`src/rtl/mem_access_unit_if.sv`:
```
// Pipeline-side request/response and memory-side valid/ack signals of mem_access_unit.
// The master modport is the unit itself; slave is the pipeline plus memory around it.
interface mem_access_unit_if;
    logic        req_valid;
    logic        req_we;
    logic [1:0]  req_size;
    logic        req_signed;
    logic [31:0] req_addr;
    logic [31:0] req_wdata;
    logic        stall;
    logic        done;
    logic        err;
    logic [31:0] rdata;
    logic        mem_req;
    logic        mem_we;
    logic [31:0] mem_addr;
    logic [3:0]  mem_be;
    logic [31:0] mem_wdata;
    logic        mem_ack;
    logic [31:0] mem_rdata;

    modport master (
        input  req_valid, req_we, req_size, req_signed, req_addr, req_wdata,
        input  mem_ack, mem_rdata,
        output stall, done, err, rdata,
        output mem_req, mem_we, mem_addr, mem_be, mem_wdata
    );

    modport slave (
        output req_valid, req_we, req_size, req_signed, req_addr, req_wdata,
        output mem_ack, mem_rdata,
        input  stall, done, err, rdata,
        input  mem_req, mem_we, mem_addr, mem_be, mem_wdata
    );
endinterface

```
`src/rtl/mem_access_unit.sv`:
```
// MEM-stage load/store initiator: word-aligned byte-enabled valid/ack requests with timeout.
// Define MISALIGN_EXC_EN to fault misaligned half/word accesses without touching memory.
module mem_access_unit #(
    parameter int MAX_WAIT = 16
) (
    input  logic             clk,
    input  logic             reset,
    mem_access_unit_if.master bus
);
    localparam int CW = (MAX_WAIT > 1) ? $clog2(MAX_WAIT) : 1;

    localparam logic [1:0] S_IDLE  = 2'd0;
    localparam logic [1:0] S_ISSUE = 2'd1;
    localparam logic [1:0] S_RESP  = 2'd2;

    logic [1:0]    r_state;
    logic [CW-1:0] r_cnt;
    logic          r_err;
    logic [31:0]   r_rdata;
    logic          r_mem_we;
    logic [31:0]   r_mem_addr;
    logic [3:0]    r_mem_be;
    logic [31:0]   r_mem_wdata;
    logic [1:0]    r_size;
    logic          r_signed;
    logic [1:0]    r_off;

    logic [1:0]    w_off;
    logic [3:0]    w_be;
    logic [31:0]   w_wdata;
    logic [7:0]    w_byte;
    logic [15:0]   w_half;
    logic [31:0]   w_load;
    logic          w_timeout;

    assign w_off = bus.req_addr[1:0];

    // NOTE: every signal assigned in a combinational block gets a default first, so no latch is inferred.
    always_comb begin
        w_be    = 4'b1111;
        w_wdata = bus.req_wdata;
        case (bus.req_size)
            2'b00: begin
                w_be    = 4'b0001 << w_off;
                w_wdata = {4{bus.req_wdata[7:0]}};
            end
            2'b01: begin
                w_be    = w_off[1] ? 4'b1100 : 4'b0011;
                w_wdata = {2{bus.req_wdata[15:0]}};
            end
            default: ;
        endcase
    end

`ifdef MISALIGN_EXC_EN
    logic w_misalign;
    assign w_misalign = ((bus.req_size == 2'b01) && w_off[0]) ||
                        (bus.req_size[1] && (w_off != 2'b00));
`endif

    always_comb begin
        w_byte = bus.mem_rdata[7:0];
        case (r_off)
            2'd1:    w_byte = bus.mem_rdata[15:8];
            2'd2:    w_byte = bus.mem_rdata[23:16];
            2'd3:    w_byte = bus.mem_rdata[31:24];
            default: ;
        endcase
        w_half = r_off[1] ? bus.mem_rdata[31:16] : bus.mem_rdata[15:0];
        case (r_size)
            2'b00:   w_load = {{24{r_signed & w_byte[7]}}, w_byte};
            2'b01:   w_load = {{16{r_signed & w_half[15]}}, w_half};
            default: w_load = bus.mem_rdata;
        endcase
    end

    assign w_timeout = (r_cnt == CW'(MAX_WAIT - 1));

    // NOTE: sequential state uses non-blocking assignments so every register samples pre-edge values.
    always_ff @(posedge clk or negedge reset) begin
        if (!reset) begin
            r_state     <= S_IDLE;
            r_cnt       <= '0;
            r_err       <= 1'b0;
            r_rdata     <= '0;
            r_mem_we    <= 1'b0;
            r_mem_addr  <= '0;
            r_mem_be    <= '0;
            r_mem_wdata <= '0;
            r_size      <= '0;
            r_signed    <= 1'b0;
            r_off       <= '0;
        end else begin
            case (r_state)
                S_IDLE: begin
                    if (bus.req_valid) begin
                        r_mem_we    <= bus.req_we;
                        r_mem_addr  <= {bus.req_addr[31:2], 2'b00};
                        r_mem_be    <= w_be;
                        r_mem_wdata <= w_wdata;
                        r_size      <= bus.req_size;
                        r_signed    <= bus.req_signed;
                        r_off       <= w_off;
                        r_cnt       <= '0;
                        r_rdata     <= '0;
                        r_err       <= 1'b0;
`ifdef MISALIGN_EXC_EN
                        if (w_misalign) begin
                            r_state <= S_RESP;
                            r_err   <= 1'b1;
                        end else begin
                            r_state <= S_ISSUE;
                        end
`else
                        r_state     <= S_ISSUE;
`endif
                    end
                end
                S_ISSUE: begin
                    // Ack in the final allowed cycle still beats the timeout.
                    if (bus.mem_ack) begin
                        r_state <= S_RESP;
                        r_err   <= 1'b0;
                        r_rdata <= r_mem_we ? 32'd0 : w_load;
                    end else if (w_timeout) begin
                        r_state <= S_RESP;
                        r_err   <= 1'b1;
                        r_rdata <= '0;
                    end else begin
                        r_cnt   <= r_cnt + CW'(1);
                    end
                end
                S_RESP:  r_state <= S_IDLE;
                default: r_state <= S_IDLE;
            endcase
        end
    end

    assign bus.mem_req   = (r_state == S_ISSUE);
    assign bus.done      = (r_state == S_RESP);
    assign bus.stall     = ((r_state == S_IDLE) && bus.req_valid) || (r_state == S_ISSUE);
    assign bus.err       = r_err;
    assign bus.rdata     = r_rdata;
    assign bus.mem_we    = r_mem_we;
    assign bus.mem_addr  = r_mem_addr;
    assign bus.mem_be    = r_mem_be;
    assign bus.mem_wdata = r_mem_wdata;
endmodule

```
`src/flat_wrapper.sv`:
```
// flat-port wrapper written by rule: the top's interface ports become plain ports
module mem_access_unit_flat 
#(
    parameter int MAX_WAIT = 16
)
  (clk, reset, bus_req_valid, bus_req_we, bus_req_size, bus_req_signed, bus_req_addr, bus_req_wdata, bus_mem_ack, bus_mem_rdata, bus_stall, bus_done, bus_err, bus_rdata, bus_mem_req, bus_mem_we, bus_mem_addr, bus_mem_be, bus_mem_wdata);
  mem_access_unit_if bus_i ();
  input  logic clk;
  input  logic reset;
  input wire logic [$bits(bus_i.req_valid)-1:0] bus_req_valid;
  input wire logic [$bits(bus_i.req_we)-1:0] bus_req_we;
  input wire logic [$bits(bus_i.req_size)-1:0] bus_req_size;
  input wire logic [$bits(bus_i.req_signed)-1:0] bus_req_signed;
  input wire logic [$bits(bus_i.req_addr)-1:0] bus_req_addr;
  input wire logic [$bits(bus_i.req_wdata)-1:0] bus_req_wdata;
  input wire logic [$bits(bus_i.mem_ack)-1:0] bus_mem_ack;
  input wire logic [$bits(bus_i.mem_rdata)-1:0] bus_mem_rdata;
  output wire logic [$bits(bus_i.stall)-1:0] bus_stall;
  output wire logic [$bits(bus_i.done)-1:0] bus_done;
  output wire logic [$bits(bus_i.err)-1:0] bus_err;
  output wire logic [$bits(bus_i.rdata)-1:0] bus_rdata;
  output wire logic [$bits(bus_i.mem_req)-1:0] bus_mem_req;
  output wire logic [$bits(bus_i.mem_we)-1:0] bus_mem_we;
  output wire logic [$bits(bus_i.mem_addr)-1:0] bus_mem_addr;
  output wire logic [$bits(bus_i.mem_be)-1:0] bus_mem_be;
  output wire logic [$bits(bus_i.mem_wdata)-1:0] bus_mem_wdata;
  assign bus_i.req_valid = bus_req_valid;
  assign bus_i.req_we = bus_req_we;
  assign bus_i.req_size = bus_req_size;
  assign bus_i.req_signed = bus_req_signed;
  assign bus_i.req_addr = bus_req_addr;
  assign bus_i.req_wdata = bus_req_wdata;
  assign bus_i.mem_ack = bus_mem_ack;
  assign bus_i.mem_rdata = bus_mem_rdata;
  assign bus_stall = bus_i.stall;
  assign bus_done = bus_i.done;
  assign bus_err = bus_i.err;
  assign bus_rdata = bus_i.rdata;
  assign bus_mem_req = bus_i.mem_req;
  assign bus_mem_we = bus_i.mem_we;
  assign bus_mem_addr = bus_i.mem_addr;
  assign bus_mem_be = bus_i.mem_be;
  assign bus_mem_wdata = bus_i.mem_wdata;
  mem_access_unit #(.MAX_WAIT(MAX_WAIT)) u_core (.clk(clk), .reset(reset), .bus(bus_i));
endmodule
```
`config.mk`:
```
export PLATFORM = ihp-sg13g2
export DESIGN_NAME = mem_access_unit_flat
export DESIGN_NICKNAME = d
export VERILOG_FILES = /design/src/rtl/mem_access_unit_if.sv /design/src/rtl/mem_access_unit.sv /design/src/flat_wrapper.sv
export SDC_FILE = /design/constraint.sdc
export NUM_CORES = 1
export LEC_CHECK = 0
export ABC_CLOCK_PERIOD_IN_PS = 1800
export BUFFER_PORTS_ARGS = -buffer_cell sg13g2_buf_2
export CAP_MARGIN = 0
export CORE_AREA = 17 17 187 190
export CTS_BUF_LIST = sg13g2_buf_2
export CTS_CLUSTER_DIAMETER = 200
export DETAILED_ROUTE_END_ITERATION = 16
export DIE_AREA = 0 0 204 207
export GPL_TIMING_DRIVEN = 0
export HOLD_SLACK_MARGIN = 0.15
export SYNTH_ARGS = -nofsm -noshare
export SYNTH_HDL_FRONTEND = slang
export SYNTH_SLANG_ARGS = --single-unit
export TNS_END_PERCENT = 100
```
`constraint.sdc`:
```
create_clock -name clk -period 1.8 [get_ports clk]
set_input_delay 0.09 -clock clk [delete_from_list [all_inputs] [get_ports clk]]
set_output_delay 0.09 -clock clk [all_outputs]
set_load 0.01 [all_outputs]
```
Word-level counts from Yosys, hierarchy flattened
Index checks and enable logic that the tools add are counted.

storage, ports and cells
  flip-flop bits (word level) = 111
  bits of input ports = 104
  word-level logic and storage cells = 60

operators by class
  add/sub/neg operators = 1
  eq/ne operators = 12
  shifts and indexed selects = 1
  muxes and demuxes = 23
  bitwise operators = 2
  reductions and logical operators = 10

operators with widths
  cell                                                                     count
  32-bit case mux with 2 select lines                                      3
  32-bit 2-to-1 mux                                                        4
  8-bit case mux with 3 select lines                                       1
  16-bit 2-to-1 mux                                                        1
  4-bit 2-to-1 mux                                                         4
  4-bit case mux with 2 select lines                                       2
  2-bit by 1-bit equality test with 1-bit output, second input constant    4
  2-bit equality test, second input constant                               3
  2-bit logical NOT                                                        3
  2-bit 2-to-1 mux                                                         3
  2-bit inequality test, second input constant                             3
  4-bit by 1-bit adder with 4-bit output, second input constant            1
  4-bit equality test, second input constant                               1
  2-bit case mux with 2 select lines                                       1
  2-bit AND reduction                                                      2
  4-bit AND reduction                                                      1
  1-bit by 2-bit left shift with 4-bit output, first input constant        1
  1-bit 2-to-1 mux                                                         3
  3-bit by 2-bit inequality test with 1-bit output, second input constant  1
  3-bit AND reduction                                                      1
  1-bit AND                                                                2
  1-bit case mux with 2 select lines                                       1
  2-bit nonzero test                                                       1
  1-bit logical AND                                                        1
  1-bit logical OR                                                         1

Logic depth before layout (Yosys ltp)
  depth after elaboration = 7
  gate-level depth with buffers = 7
  gate-level depth less buffers = 5

Worst setup path before layout
No wires, ideal clock.

  kind = flip-flop to flip-flop
  from = register u_core.r_state[1]
  to = register u_core.r_rdata[21], in the netlist u_core.bus.rdata[21]
  library setup time = 0.120 ns
  arrival time = 0.832 ns
  required time = 1.680 ns
  setup slack = 0.848 ns
  cell stages (with the launch flop) = 8
  clock period less this slack = 0.952 ns
  path through = dfrbpq_1 -> nand2b_2 -> buf_8 -> nor4_2 -> nand4_1 -> buf_4 -> buf_8 -> nand3_1

on the way
  cells in the longest elaborated chain, start to end = 3

ends and longest elaborated chain
  what                                                                                      RTL line                text
  from (decl)                                                                               mem_access_unit.sv:16   logic [1:0] r_state;
  from (signal assigned)                                                                    mem_access_unit.sv:82   r_state <= S_IDLE;
  from (signal assigned)                                                                    mem_access_unit.sv:115  r_state <= S_ISSUE;
  from (signal assigned)                                                                    mem_access_unit.sv:122  r_state <= S_RESP;
  2-bit by 1-bit equality test with 1-bit output or 2-bit logical NOT (tied branches)       mem_access_unit.sv:94   case (r_state)
  3-bit by 2-bit inequality test with 1-bit output (no line), or another cell as far along  n/a
  3-bit AND reduction (no line)                                                             n/a
  to (signal assigned)                                                                      mem_access_unit.sv:124  r_rdata <= r_mem_we ? 32'd0 : w_load;
  to (decl)                                                                                 mem_access_unit.sv:19   logic [31:0] r_rdata;

Several ways; a longest one is shown, not always the timed one.
A chain may end at the register's enable or synchronous reset.

Worst setup path after layout
  from = register u_core.r_state[1]
  to = register u_core.r_rdata[0], in the netlist u_core.bus.rdata[0]

The elaborated chain is that of the path after synthesis.

==> metrics <==
critical path depth=10; Leak=1.02 µW; Initial Util=between 30% and 40%; CP Capture Point=u_core.bus.rdata[0]; RSZ-0062 raised after global routing=false; failing checks=max-fanout violations; clock tree buffer depth=2; vias per inst=between 5 and 6; max-fanout violation count=1; overall routed net length=slightly below 30 mm; initial DRC count=246; GPL Wtd Cong=between 0.5 and 0.6; I/O Pins=roughly 210; synthesized area per cell=approximately 19 µm²; Data arrival, critical path=1900 ps; Distinct cells, synth=31; Tmin final=approximately 1600 ps; crit path cell chain=nand2b_2, buf_8, buf_2, nor3_2, buf_4, buf_4, buf_2, o21ai_1, nand3_1, dlygate4sd3_1; gr usage total=under 10%; Clock Skew=between 20 and 25 ps; Routed wire per std cell=31.0 µm; # nets final=1047; CP max stage delay=around 370 ps; Cells after Synth=538; Worst setup SP type=flip-flop; Syn-to-layout area delta=45.2%; Yosys top cell by area=dfrbpq_1; Reg2Reg Depth=10; Area contributors post-synth=dfrbpq_1, mux2_1, nand3_1; Tapcells=0; fmax=approximately 0.61 GHz; Pre-antenna DRT Iters=4; final setup vio count=0; Core Region=just under 0.03 mm²; family with the most delay on the worst path=buffers and inverters; R2R Path End=u_core.bus.rdata[0]; yosys warns=1; CP Capture Type=flip-flop; maximum vdd drop=approximately 8.4 mV; main flop type after synthesis=dfrbpq_1; clk sinks=around 110; pin count of the biggest net entering global routing=17; die area=between 0.04 and 0.05 mm²; critical path required time=roughly 2000 ps; critical path class=flip-flop to flip-flop; Final period util=between 90 and 100%; # diodes=0; Worst Path Max Fanout=8; Skew-Pair Late Insertion Delay=390 ps; Num CTS Buffers=17; CTS tree=done; Final Max Slew Viols=0; vias in the first global route=approximately 6000; Chip Width=just over 200 µm; Die H=~210 µm; Cell Rows=45; Post-synth top cells=dfrbpq_1, mux2_1, nand3_1, a21oi_1, o21ai_1; min-delay src=bus_req_signed; H-Tree Level Count=4; Synth Register Bits=111; DR vias=about 5400; power per standard cell area=573 mW/mm²; initial antenna violation count=0; setup TNS=0 ps; Relative slew margins=between 80 and 90%; CP max-delay cell=dlygate4sd3_1; root buffer cell=buf_2; worst-margin pin slew=between 300 and 400 ps; Reg-to-Reg Start=u_core.r_state[1]; share of cells above drive strength 1=between 20 and 30%; DPL Wire Length=between 20 and 25 mm; Buffers on Ports=between 200 and 250; Final Hold Viols=0; outcome=complete, but fails checks; Seq/Total Area, Yosys=a little over half; Synth Cell Area=between 0.009 and 0.01 mm²; share of the synthesized area in the top cell type=a little over half; clk slew on worst S/H paths=about 90 ps; reg2reg setup slack=between 150 and 200 ps; top-count cell post-synth=dfrbpq_1; max-cap violations=0; Worst Setup SP=u_core.r_state[1]; pre-CTS setup slack=between 60 and 70 ps; DRC errors left=0; Hold Crit Class=primary input to flip-flop; Crit path buffers/inverters=6; Final WS setup=approximately 160 ps; first-pass GRT wire length=between 40 and 50 mm; Routed Antenna Nets=0; gr ovfl total=0
## tightest hold or removal path, stage by stage
cell and delay [ps]:
dlygate4sd3_1 360, buf_2 80, nand2_1 30, o21ai_1 40
## placed cells by master, fill, tap and decap left out, types with 2 or more instances in the layout
master,instances
nor3_2,2
tielo,2
a21oi_1,54
nand2b_1,5
dfrbpq_1,111
nand4_1,3
or3_1,8
nor2_1,28
inv_1,11
and2_1,2
buf_1,65
dlygate4sd3_1,127
nand2b_2,2
a221oi_1,7
nand2_2,10
buf_4,8
nand2_1,21
buf_2,242
nor2b_1,33
mux2_1,59
nor3_1,5
buf_8,6
a21o_1,9
nand3b_1,2
or2_1,4
nand3_1,57
o21ai_1,54
## sequential cells by signal (all words and copies together) (netlist names)
name and cells:
u_core.bus.err 1, u_core.bus.mem_addr 30, u_core.bus.mem_be 4, u_core.bus.mem_wdata 32, u_core.bus.mem_we 1, u_core.bus.rdata 32
u_core.r_cnt 4, u_core.r_off 2, u_core.r_signed 1, u_core.r_size 2, u_core.r_state 2
## per-layer routing
layer / vias to the layer above / GRT usage [%] / routed length (µm)
Metal5: - / 0 / 8
Metal4: 2 / 0.332 / 714
Metal3: 104 / 14.9 / 13400
Metal2: 2494 / 22.5 / 15100
Metal1: 2762 / - / -
## cell type report
type	count	area, µm²
fill	1603	14300
sequential	111	5440
timing repair buffer	385	4340
multi-input combinational	369	3970
buffer	46	504
clock buffer	17	154
inverter	11	61.7
tie	2	14.5
clock inverter	1	5.44
## where the power goes
| part | total [µW] | internal [µW] | switching (µW) |
|---|---|---|---|
| Sequential | 4820 | 4490 | 332 |
| Combinational | 2770 | 1430 | 1340 |
| Clock | 712 | 188 | 523 |
| Total | 8310 | 6110 | 2190 |
## metrics by stage
stage	util [%]	power, µW	hold WS (ps)	std cells	instance area (µm²)
floorplan	-	6190	186	539	9990
global route	50.3	8700	189	942	14500
finish	50.3	8310	240	942	14500
CTS	50.2	8290	222	941	14500
global placement	41.1	7320	261	744	11800
detailed placement	42.4	7440	263	796	12200
## worst min-delay path by stage
| stage | to | cells after the start |
|---|---|---|
| floorplan | u_core.bus.err | 0 |
| global placement | u_core.r_signed | 3 |
| detailed placement | u_core.r_signed | 3 |
| CTS | u_core.r_signed | 4 |
| global route | u_core.bus.mem_addr[4] | 3 |
| finish | u_core.r_signed | 4 |
## cell families (layout without fill, tap and decap cells)
family	after synthesis	count (layout)	share of synthesized area [%]
AOI/OAI and AO/OA	124	124	12.0
buffers and inverters	57	460	5.62
and+or+nand+nor	186	186	17.1
muxes	59	59	10.7
DFF	111	111	54.5
other	1	2	0.0727
## repair_timing
| action | 4_1_cts | 5_1_grt |
|---|---|---|
| gates resized for setup | 0 | 4 |
| hold buffers | 127 | 0 |
| endpoints found under the hold margin | 110 | 0 |
| endpoints found under the setup margin | 0 | 17 |
| setup buffers | 0 | 1 |
(Power assumes the default switching activity.)
